==> src/rtl/bin2bcd_seq.sv <==
// rtl/bin2bcd_seq.sv - sequential double-dabble binary-to-BCD converter, one bit per clock
//
// Converts an N_BIN-bit binary value into N_DIG packed BCD digits using shift-add-3.
// A conversion is accepted from IDLE when i_start=1. It takes N_BIN SHIFT cycles and one
// DONE cycle. o_valid pulses one cycle after DONE.
//
// Parameters:
//   N_BIN     width of the binary input (>= 2)
//   N_DIG     number of BCD digits; o_bcd is 4*N_DIG bits wide
//
// Optional build macro:
//   BIN2BCD_SIGNED_EN  i_bin is two's complement. Its magnitude is converted and the
//                      sign is reported on o_neg.
//
// Ports:
//   i_clock   system clock, rising edge
//   i_reset   synchronous active-high reset
//   i_start   conversion request, sampled only while idle
//   i_bin     binary value, captured on the accepting edge
//   o_bcd     packed BCD result, digit 0 (units) in [3:0]; held between conversions
//   o_valid   one-cycle pulse when o_bcd/o_ovf are updated
//   o_busy    high while a conversion is in progress
//   o_ovf     value did not fit in N_DIG digits (o_bcd holds value mod 10^N_DIG)
//   o_neg     (signed build only) sign of the converted value

module bin2bcd_seq #(
    parameter int N_BIN = 16,
    parameter int N_DIG = 5
) (
    input  logic                 i_clock,
    input  logic                 i_reset,
    input  logic                 i_start,
    input  logic [N_BIN-1:0]     i_bin,
    output logic [4*N_DIG-1:0]   o_bcd,
    output logic                 o_valid,
    output logic                 o_busy,
    output logic                 o_ovf
`ifdef BIN2BCD_SIGNED_EN
    ,
    output logic                 o_neg
`endif
);

    localparam int W  = 4 * N_DIG;
    localparam int CW = $clog2(N_BIN + 1);

    typedef enum logic [1:0] {
        S_IDLE  = 2'd0,
        S_SHIFT = 2'd1,
        S_DONE  = 2'd2
    } state_t;

    state_t              r_state;
    state_t              w_next_state;

    logic [N_BIN-1:0]    r_shift;
    logic [W-1:0]        r_scratch;
    logic                r_acc;
    logic [CW-1:0]       r_cnt;
    logic [W-1:0]        r_bcd;
    logic                r_ovf;
    logic                r_valid;
    logic [W-1:0]        w_corr;
    logic [N_BIN-1:0]    w_load;
    logic                w_busy;
`ifdef BIN2BCD_SIGNED_EN
    logic                r_sign;
    logic                r_neg;
`endif

    // Value loaded into the shift register on the accepting edge. In the signed build the
    // magnitude of -2^(N_BIN-1) is 2^(N_BIN-1), which still fits as an unsigned N_BIN value.
`ifdef BIN2BCD_SIGNED_EN
    assign w_load = i_bin[N_BIN-1] ? (~i_bin + {{(N_BIN-1){1'b0}}, 1'b1}) : i_bin;
`else
    assign w_load = i_bin;
`endif

    // Add-3 correction on every digit >= 5, applied to all digits in parallel before the shift.
    always_comb begin
        w_corr = r_scratch;
        for (int i = 0; i < N_DIG; i++) begin
            if (r_scratch[4*i +: 4] >= 4'd5) begin
                w_corr[4*i +: 4] = r_scratch[4*i +: 4] + 4'd3;
            end
        end
    end

    // State register
    always_ff @(posedge i_clock) begin
        if (i_reset) begin
            r_state <= S_IDLE;
        end else begin
            r_state <= w_next_state;
        end
    end

    // Next-state logic
    always_comb begin
        w_next_state = r_state;
        case (r_state)
            S_IDLE:  if (i_start) w_next_state = S_SHIFT;
            S_SHIFT: if (r_cnt == CW'(1)) w_next_state = S_DONE;
            S_DONE:  w_next_state = S_IDLE;
            default: w_next_state = S_IDLE;
        endcase
    end

    // Output logic
    always_comb begin
        w_busy = (r_state != S_IDLE);
    end

    // Datapath
    always_ff @(posedge i_clock) begin
        if (i_reset) begin
            r_shift   <= '0;
            r_scratch <= '0;
            r_acc     <= 1'b0;
            r_cnt     <= '0;
            r_bcd     <= '0;
            r_ovf     <= 1'b0;
            r_valid   <= 1'b0;
`ifdef BIN2BCD_SIGNED_EN
            r_sign    <= 1'b0;
            r_neg     <= 1'b0;
`endif
        end else begin
            r_valid <= (r_state == S_DONE);
            case (r_state)
                S_IDLE: begin
                    if (i_start) begin
                        r_shift   <= w_load;
                        r_scratch <= '0;
                        r_acc     <= 1'b0;
                        r_cnt     <= CW'(N_BIN);
`ifdef BIN2BCD_SIGNED_EN
                        r_sign    <= i_bin[N_BIN-1];
`endif
                    end
                end
                S_SHIFT: begin
                    // {scratch, shift} << 1; the bit leaving the top digit marks overflow.
                    r_scratch <= {w_corr[W-2:0], r_shift[N_BIN-1]};
                    r_shift   <= {r_shift[N_BIN-2:0], 1'b0};
                    r_acc     <= r_acc | w_corr[W-1];
                    r_cnt     <= r_cnt - CW'(1);
                end
                S_DONE: begin
                    r_bcd <= r_scratch;
                    r_ovf <= r_acc;
`ifdef BIN2BCD_SIGNED_EN
                    r_neg <= r_sign;
`endif
                end
                default: begin
                end
            endcase
        end
    end

    assign o_bcd   = r_bcd;
    assign o_valid = r_valid;
    assign o_busy  = w_busy;
    assign o_ovf   = r_ovf;
`ifdef BIN2BCD_SIGNED_EN
    assign o_neg   = r_neg;
`endif

endmodule

==> config.mk <==
export PLATFORM = asap7
export DESIGN_NAME = bin2bcd_seq
export DESIGN_NICKNAME = d
export VERILOG_FILES = /design/src/rtl/bin2bcd_seq.sv
export SDC_FILE = /design/constraint.sdc
export NUM_CORES = 1
export LEC_CHECK = 0
export BUFFER_PORTS_ARGS = -buffer_cell BUFx4_ASAP7_75t_R
export CAP_MARGIN = 30
export CORE_MARGIN = 1.2
export CORE_UTILIZATION = 63
export CORNER = TC
export DETAILED_ROUTE_END_ITERATION = 6
export PLACE_DENSITY = 0.87
export SYNTH_ARGS = -nofsm -noshare
export SYNTH_HDL_FRONTEND = slang
export SYNTH_SLANG_ARGS = --single-unit
==> constraint.sdc <==
# times in ps, capacitances in fF
create_clock -name i_clock -period 580 [get_ports i_clock]
set_input_delay 58 -clock i_clock [delete_from_list [all_inputs] [get_ports i_clock]]
set_output_delay 58 -clock i_clock [all_outputs]
set_load 2 [all_outputs]
==> results.md, run 1 <==
- Status: completed
- Final wirelength: 781 um
- Sink Count: 66
- HP Start: i_reset
- Max Transition Viols Final: 0
- Worst Setup End Kind: flip-flop
- Post-synthesis sequential area ratio: roughly 43%
- Levels on crit path: 3
- Fin nets: 393
- Via count of the first global-routing pass: 2842
- # port buffers: 41
- Chip width: between 10 and 15 um
- Post-cts gate resize count: 0
- WS Path Type: flip-flop to flip-flop
- Number of buffers added for setup after CTS: 0
- Synthesized area: 44.56 sq um
- Syn Area/Cell: 0.1299 sq um
- Die height: between 10 and 15 um
- Initial core utilization: 66.15%
- Share of cells above drive strength 1: approximately a third
- Finished Cell Area: 50.01 sq um
- Worst path required time: approximately 630 ps
- Post-route setup TNS: 0 ps
- Initial DRC count: 129
- Final Util: 74.24%
- Syn. warnings: 1
- Detailed placement HPWL: 530.2 um
- DRT M2 WL: 294 um
- Final ANT Viol Nets: 0
- Max-Cap Viols: 0
- Buf/Inv on CP: 1
- Worst Hold Class: input pin to flip-flop
- Distinct cell type count after synthesis: 28
- CP max-delay cell: DFFHQNx1
- M3 wire length: 353 um
- Setup crit start: r_state[1]
- Routed wire length per instance: 1.779 um
- Area after DPL: 48.42 sq um
- Worst Max-Slew Pin Slew: 176.1 ps
- Fin crit period: between 300 and 400 ps
- Period utilization: 53.54%
- Worst R2R End: o_bcd[19]
- P_sw: 69.96 uW
- Critical Path, Cell by Cell: INVx2 -> NAND2x1 -> OA211x2
- I/O pins: 42
- CP max stage delay: 91 ps
- DR WL M4: about 100 um
- Crit start category: flip-flop
- Worst VDD drop: 1.492 mV
- Int Power: roughly 200 uW
- Mapped Cells: 343
- Most common cell after layout, fill and taps aside: DFFHQNx1
- PwrDens: 5312 nW/um^2
- Top delay family on crit path: flip-flops
- Reg-to-Reg Start: r_state[1]
- Die area: between 100 and 150 sq um
- Cts hold-fix bufs: 0
- Final hold viol count: 0
- Commonest cells after routing, fill and taps aside: DFFHQNx1 (66), INVx1 (63), BUFx4 (41)
- Rows: 30
- Root Buffer: BUFx2
- Sw frac: 26.34%
- First-pass GRT wire length: 1.284 mm
- CTS Buf Count: 9
- Largest net degree at the start of global routing: 39
- CTS tree: built
- Post-Synthesis Net Count: about 360
- Yosys reg bits: 66
- Fmax: 3221 MHz
- Worst r2r path cells: 3
- Gate power share: between 10% and 20%
- Rel. slew slack: 44.96%
- Clock Power Share: 34.0%
- Synth-to-layout area growth: 12.24%
- Hold path endpoint: r_cnt[2]
- Setup slack, reg-to-reg: 269 ps
- Part of the power in registers: 54.1%
- Vias: roughly 3200
- Ant. Diodes: 0
- Clock tree buffer depth: 2
- Final setup fails: 0
- H-tree Lvls: 3
- DRC: 0
- Core area: 67.36 sq um
- Total grt overflow: 0
- Clock Pin Slew Worst Setup and Hold Paths: 37 ps
- Max Clock Skew: 6.789 ps
- RSZ-0062 raised after global routing: no
- Vias per cell: 7.260
- Tot Pwr: 265.6 uW
- Global placer's final weighted congestion: 0.5666
- Gr usage total: 8.511%
- First-pass DRT Iterations: 4
- Worst path arrival time: 359 ps
- Hold depth: 2
- Worst skew pair latency: 64 ps
- Max FO, Critical Path: 36
- Leak: 47.93 nW
registers in the layout (all words and copies together) (netlist names):
| register | flops |
|---|---|
| o_valid | 1 |
| r_acc | 1 |
| r_cnt | 5 |
| o_bcd | 20 |
| r_state | 2 |
| o_ovf | 1 |
| r_scratch | 20 |
| r_shift | 16 |
cells in the mapped netlist:
cell type / n / share of area [%]
DFFHQNx1: 66 / 43
INVx1: 63 / 6.2
AO21x1: 34 / 6.7
OA211x2: 30 / 7.9
OR3x1: 25 / 4.9
OAI22x1: 20 / 6.5
OA21x2: 17 / 3.9
AO32x1: 14 / 3.7
BUFx2: 12 / 2.0
NAND2x1: 9 / 1.8
AND4x1: 8 / 1.8
AND2x2: 6 / 1.2
AND3x1: 5 / 0.98
BUFx3: 5 / 0.98
XNOR2x2: 5 / 1.8
AO221x1: 4 / 1.3
BUFx6f: 4 / 1.3
NOR2x1: 4 / 0.79
OAI21x1: 2 / 0.52
OR2x2: 2 / 0.39
AND4x2: 1 / 0.26
AO22x1: 1 / 0.29
AOI21x1: 1 / 0.26
BUFx12f: 1 / 0.59
INVx2: 1 / 0.13
INVx3: 1 / 0.16
INVx4: 1 / 0.20
NAND3x1: 1 / 0.36
per-layer routing:
metal	GRT usage, %	share of wire, %	vias up
M1	-	-	1265
M2	20.46	38	1643
M3	15.25	45	244
M4	3.047	13	35
M5	3.050	3.7	0
M6	0	0	0
M7	0	0	-
worst max-delay path by stage:
stage                   to  slack [ps]
2_1_floorplan  r_shift[15]         363
3_3_place_gp      o_bcd[3]         284
3_5_place_dp      o_bcd[2]         276
4_1_cts           o_bcd[3]         269
5_1_grt           o_bcd[0]         255
6_report         o_bcd[19]         269
layout make-up:
type	instances	area (sq um)
clock inverters	2	0.1750
repair buffers	42	4.272
clock buffers	14	1.414
inverters	66	2.974
multi-input cells	189	20.18
fillers	353	17.35
flip-flops and latches	66	19.25
well taps	60	1.750
cell families after synthesis:
group / after synthesis / synth area share, %
flip-flops: 66 / 43.19
XOR/XNOR: 5 / 1.800
AND/OR/NAND/NOR: 61 / 12.47
buffers and inverters: 88 / 11.52
AO/OA/AOI/OAI: 123 / 31.02
power groups by stage:
stage	Clock (mW)	Combinational, mW	Sequential (mW)
final	0.0903	0.0315	0.144
after global routing	0.0950	0.0331	0.144
after CTS	0.0899	0.0315	0.144
after detailed placement	0	0.0314	0.150
after global placement	0	0.0311	0.150
after floorplan	0	0.0277	0.149
per-stage QoR:
stage	hold slack, ps	worst slack (ps)	cells
after floorplan	49.61	363.5	343
after global placement	50.77	283.5	423
after detailed placement	51.49	276.0	423
after CTS	12.25	269.4	439
after global routing	8.385	254.7	439
final	11.11	269.5	439
No activity file was read; power rests on OpenSTA's default activity.
==> run 2, diff against run 1 <==
--- a/config.mk
+++ b/config.mk
@@ -8,10 +8,10 @@
 export BUFFER_PORTS_ARGS = -buffer_cell BUFx4_ASAP7_75t_R
 export CAP_MARGIN = 30
 export CORE_MARGIN = 1.2
-export CORE_UTILIZATION = 63
+export CORE_UTILIZATION = 58
 export CORNER = TC
 export DETAILED_ROUTE_END_ITERATION = 6
-export PLACE_DENSITY = 0.87
+export PLACE_DENSITY = 0.81
 export SYNTH_ARGS = -nofsm -noshare
 export SYNTH_HDL_FRONTEND = slang
 export SYNTH_SLANG_ARGS = --single-unit
==> constraint.sdc (replaced) <==
# times in ps, capacitances in fF
create_clock -name i_clock -period 315 [get_ports i_clock]
set_input_delay 31.5 -clock i_clock [delete_from_list [all_inputs] [get_ports i_clock]]
set_output_delay 31.5 -clock i_clock [all_outputs]
set_load 2 [all_outputs]
==> results.md, run 2 (synthesized netlist as in run 1, its figures left out) <==
- Fin crit period: 289.3 ps (was 310.5 ps)
- H-tree Lvls: 3 (unchanged)
- Tot Pwr: 539.9 uW (was 265.6 uW)
- CTS Buf Count: 9 (unchanged)
- Max FO, Critical Path: 25 (was 36)
- HP Start: i_bin[1] (was i_reset)
- Status: completed (unchanged)
- Worst skew pair latency: 65 ps (was 64 ps)
- Share of cells above drive strength 1: 32.90% (was 32.19%)
- Chip width: 11.16 um (was 10.81 um)
- Max-Cap Viols: 0 (unchanged)
- Commonest cells after routing, fill and taps aside: DFFHQNx1 (66), INVx1 (63), BUFx4 (41) (unchanged)
- Leak: 49.36 nW (was 47.93 nW)
- Largest net degree at the start of global routing: 39 (unchanged)
- I/O pins: 42 (unchanged)
- Via count of the first global-routing pass: 2962 (was 2842)
- Reg-to-Reg Start: r_state[1] (unchanged)
- PwrDens: 10600 nW/um^2 (was 5312 nW/um^2)
- # port buffers: 41 (unchanged)
- Worst Setup End Kind: flip-flop (unchanged)
- Number of buffers added for setup after CTS: 0 (unchanged)
- First-pass GRT wire length: 1.321 mm (was 1.284 mm)
- Worst Max-Slew Pin Slew: 181.5 ps (was 176.1 ps)
- Clock tree buffer depth: 2 (unchanged)
- Max Clock Skew: 7.270 ps (was 6.789 ps)
- Period utilization: 91.85% (was 53.54%)
- Hold path endpoint: r_shift[1] (was r_cnt[2])
- CTS tree: built (unchanged)
- WS Path Type: flip-flop to flip-flop (unchanged)
- Detailed placement HPWL: 525.2 um (was 530.2 um)
- Die area: 124.6 sq um (was 116.8 sq um)
- Sink Count: 66 (unchanged)
- RSZ-0062 raised after global routing: no (unchanged)
- Die height: 11.16 um (was 10.81 um)
- Worst path required time: 365 ps (was 629 ps)
- Worst R2R End: o_bcd[1] (was o_bcd[19])
- Synth-to-layout area growth: 14.33% (was 12.24%)
- Initial core utilization: 61.23% (was 66.15%)
- Total grt overflow: 0 (unchanged)
- Gr usage total: 8.104% (was 8.511%)
- Post-route setup TNS: 0 ps (unchanged)
- Post-cts gate resize count: 0 (unchanged)
- Most common cell after layout, fill and taps aside: DFFHQNx1 (unchanged)
- Hold depth: 4 (was 2)
- Worst r2r path cells: 3 (unchanged)
- Worst VDD drop: 4.101 mV (was 1.492 mV)
- Final ANT Viol Nets: 0 (unchanged)
- Root Buffer: BUFx2 (unchanged)
- Final hold viol count: 0 (unchanged)
- Core area: 72.77 sq um (was 67.36 sq um)
- Fin nets: 397 (was 393)
- Routed wire length per instance: 1.773 um (was 1.779 um)
- Rows: 31 (was 30)
- Fmax: 3456 MHz (was 3221 MHz)
- Final wirelength: 789 um (was 781 um)
- Clock Pin Slew Worst Setup and Hold Paths: 33 ps (was 37 ps)
- Worst path arrival time: 339 ps (was 359 ps)
- Post-Place Cells: 426 (was 423)
- DRC: 0 (unchanged)
- Vias per cell: 7.151 (was 7.260)
- Layout Cells excl Fill: 445 (was 439)
- Initial DRC count: 104 (was 129)
- Vias: 3182 (was 3187)
- Final setup fails: 0 (unchanged)
- Ant. Diodes: 0 (unchanged)
- Max Transition Viols Final: 0 (unchanged)
- Rel. slew slack: 43.27% (was 44.96%)
- Worst Hold Class: input pin to flip-flop (unchanged)
- Crit start category: flip-flop (unchanged)
- # fillers: 387 (was 353)
- Setup slack, reg-to-reg: 26 ps (was 269 ps)
- First-pass DRT Iterations: 4 (unchanged)
- Global placer's final weighted congestion: 0.5618 (was 0.5666)
-- run 2: area by class of cell --
| class | count | area, sq um | area share [%] |
|---|---|---|---|
| Multi-Input combinational cell | 189 | 20.18 | 39.61 |
| Clock buffer | 15 | 2.085 | 4.093 |
| Timing Repair Buffer | 46 | 4.578 | 8.987 |
| Tap cell | 62 | 1.808 | 3.549 |
| Sequential cell | 66 | 19.25 | 37.78 |
| Clock inverter | 1 | 0.07290 | 0.1431 |
| Inverter | 66 | 2.974 | 5.839 |
-- run 2: metrics by stage --
stage                     setup WS, ps  util [%]  hold slack (ps)  instance area [sq um]
after floorplan                  98.48         -            41.94                  44.56
after global placement           34.22     66.74            50.95                  48.57
after detailed placement         28.81     66.74            51.58                  48.57
after CTS                        25.33     69.91            1.548                  50.87
after global routing             8.768     70.01            2.620                  50.94
final                            25.67     70.01            6.193                  50.94
-- run 2: power breakdown --
part | internal (mW) | switching (mW)
clock | 0.125 | 0.0910
combinational | 0.0275 | 0.0314
sequential | 0.258 | 0.00701
-- run 2: worst max-delay path by stage --
stage                     from           to  slack [ps]  cells after the start
global placement    r_state[1]     o_bcd[5]          34                      3
CTS                 r_state[1]     o_bcd[1]          25                      3
detailed placement  r_state[1]     o_bcd[9]          29                      3
floorplan           r_state[0]  r_shift[15]          98                      6
global route        r_state[1]     o_bcd[1]           9                      3
finish              r_state[1]     o_bcd[1]          26                      3
-- run 2: worst max-delay path: stages (launching register included) --
cell and delay (ps):
DFFHQNx1 90, INVx2 58, NAND2x1 81, OA211x2 46
-- run 2: per-layer routing --
| metal | vias up | routed length, um | GRT usage (%) |
|---|---|---|---|
| M1 | 1273 | - | - |
| M2 | 1685 | 316 | 19.09 |
| M3 | 198 | 360 | 14.56 |
| M4 | 26 | 82 | 2.649 |
| M5 | 0 | 30 | 3.477 |
| M6 | 0 | 0 | 0 |
| M7 | - | 0 | 0 |
-- run 2: what timing repair did --
action	in CTS	in global routing
setup endpoints to repair	0	0
hold buffers	2	1
hold endpoints to repair	3	1
==> run 3, diff against run 2 <==
--- a/config.mk
+++ b/config.mk
@@ -7,9 +7,9 @@
 export LEC_CHECK = 0
 export BUFFER_PORTS_ARGS = -buffer_cell BUFx4_ASAP7_75t_R
 export CAP_MARGIN = 30
-export CORE_MARGIN = 1.2
 export CORE_UTILIZATION = 58
 export CORNER = TC
+export CTS_CLUSTER_DIAMETER = 20
 export DETAILED_ROUTE_END_ITERATION = 6
 export PLACE_DENSITY = 0.81
 export SYNTH_ARGS = -nofsm -noshare
==> results.md, run 3 (synthesized netlist as in run 1, its figures left out) <==
- Max FO, Critical Path: 38 (was 25)
- M3 Usage GRT: 15.57% (was 14.56%)
- Share of cells above drive strength 1: 33.42% (was 32.90%)
- Final Util: 68.03% (was 70.01%)
- First-pass GRT wire length: 1.269 mm (was 1.321 mm)
- Post-route setup TNS: 0 ps (unchanged)
- Max Clock Skew: 5.974 ps (was 7.270 ps)
- Sink Count: 66 (unchanged)
- DRC: 0 (unchanged)
- Vias: 3187 (was 3182)
- Gr usage total: 8.572% (was 8.104%)
- HP Start: i_bin[10] (was i_bin[1])
- Final hold viol count: 0 (unchanged)
- Fin nets: 400 (was 397)
- First-pass DRT Iterations: 4 (unchanged)
- Hold WS: 4.833 ps (was 6.193 ps)
- RSZ-0062 raised after global routing: no (unchanged)
- Commonest cells after routing, fill and taps aside: DFFHQNx1 (66), INVx1 (63), BUFx4 (41) (unchanged)
- Crit start category: flip-flop (unchanged)
- Die height: 10.76 um (was 11.16 um)
- Max Transition Viols Final: 0 (unchanged)
- P_sw: 129.7 uW (was 129.4 uW)
- Leak: 49.49 nW (was 49.36 nW)
- Most common cell after layout, fill and taps aside: DFFHQNx1 (unchanged)
- Final wirelength: 762 um (was 789 um)
- Worst r2r path cells: 3 (unchanged)
- Final ANT Viol Nets: 0 (unchanged)
- Grt peak-use layer: M2 (unchanged)
- H-tree Lvls: 3 (unchanged)
- Max-Cap Viols: 0 (unchanged)
- Ant. Diodes: 0 (unchanged)
- Clock tree buffer depth: 2 (unchanged)
- Root Buffer: BUFx2 (unchanged)
- I/O pins: 42 (unchanged)
- # fillers: 384 (was 387)
- Int Power: 396.7 uW (was 410.5 uW)
- Worst VDD drop: 3.376 mV (was 4.101 mV)
- Period utilization: 88.21% (was 91.85%)
- Pre-CTS WS: 49.04 ps (was 28.81 ps)
- Worst Setup End Kind: output pin (was flip-flop)
- Initial DRC count: 105 (was 104)
- Vias per cell: 7.082 (was 7.151)
- Fin crit period: 277.8 ps (was 289.3 ps)
- Worst skew pair latency: 64 ps (was 65 ps)
- Synth-to-layout area growth: 14.69% (was 14.33%)
- Global placer's final weighted congestion: 0.5320 (was 0.5618)
- Worst Max-Slew Pin Slew: 174.5 ps (was 181.5 ps)
- Worst R2R End: o_bcd[11] (was o_bcd[1])
- Status: completed (unchanged)
- Fmax: 3599 MHz (was 3456 MHz)
- Reg-to-Reg Start: r_state[1] (unchanged)
- M4 Usage GRT: 3.121% (was 2.649%)
- Clock Pin Slew Worst Setup and Hold Paths: 35 ps (was 33 ps)
- Rows: 32 (was 31)
- WS Path Type: flip-flop to output pin (was flip-flop to flip-flop)
- Hold path endpoint: r_shift[10] (was r_shift[1])
- Worst Hold Class: input pin to flip-flop (unchanged)
- Total grt overflow: 0 (unchanged)
- # port buffers: 41 (unchanged)
- Via count of the first global-routing pass: 2880 (was 2962)
- Hold depth: 4 (unchanged)
- Largest net degree at the start of global routing: 39 (unchanged)
- Rel. slew slack: 45.46% (was 43.27%)
- Final setup fails: 0 (unchanged)
- Worst path required time: 284 ps (was 365 ps)
- CTS Buf Count: 9 (unchanged)
- Gate power share: 11.3% (was 10.9%)
- Detailed placement HPWL: 509.3 um (was 525.2 um)
- M2 Use GR: 20.24% (was 19.09%)
- Chip width: 10.76 um (was 11.16 um)
- Worst path arrival time: 246 ps (was 339 ps)
- Part of the power in registers: 50.3% (was 49.1%)
- Crit path setup slack, layout: 37.15 ps (was 25.67 ps)
- Core area: 75.12 sq um (was 72.77 sq um)
- Initial core utilization: 59.32% (was 61.23%)
- Setup slack, reg-to-reg: 42 ps (was 26 ps)
- Clock Power Share: 38.4% (was 40.0%)
- Sw frac: 24.64% (was 23.96%)
- PwrDens: 10300 nW/um^2 (was 10600 nW/um^2)
- Tot Pwr: 526.5 uW (was 539.9 uW)
- Die area: 115.9 sq um (was 124.6 sq um)
- CTS tree: built (unchanged)
- Routed wire length per instance: 1.693 um (was 1.773 um)
[run 3: power by group through the flow]
stage               combinational (mW)  clock (mW)  sequential [mW]
floorplan                       0.0510           0            0.275
global placement                0.0580           0            0.276
detailed placement              0.0585           0            0.276
CTS                             0.0590       0.202            0.265
global route                    0.0622       0.211            0.265
finish                          0.0593       0.202            0.265
[run 3: worst max-delay path, stage by stage, from the launching register on]
cell	delay [ps]
DFFHQNx1	66
BUFx3	54
NAND2x1	28
BUFx4	31
[run 3: layer usage]
metal	vias to the layer above	routed length [um]
M7	-	0
M6	0	0
M5	0	25
M4	26	85
M3	217	348
M2	1665	303
M1	1279	-
[run 3: what timing repair did]
item,4_1_cts,5_1_grt
setup buffers,0,0
hold endpoints to repair,3,3
hold buffers,2,2
resized for setup,0,0
[run 3: per-stage QoR]
step,cells,area [sq um]
finish,450,51.10
global route,450,51.10
CTS,448,50.96
detailed placement,430,48.80
global placement,430,48.80
floorplan,343,44.56
[run 3: cell type report]
cell class                      count  area (sq um)  area share [%]
Inverter                           66         2.974           5.820
Timing Repair Buffer               49         4.826           9.444
Clock buffer                       15         1.910           3.738
Tap cell                           64         1.866           3.652
Sequential cell                    66         19.25           37.66
Clock inverter                      1        0.1021          0.1997
Multi-Input combinational cell    189         20.18           39.49
[run 3: worst max-delay path by stage]
stage,depth (start not counted),endpoint,from
after floorplan,6,r_shift[15],r_state[0]
after global placement,3,o_bcd[10],r_state[1]
after detailed placement,3,o_bcd[11],r_state[1]
after CTS,3,o_busy,r_state[0]
after global routing,3,o_busy,r_state[0]
final,3,o_busy,r_state[0]
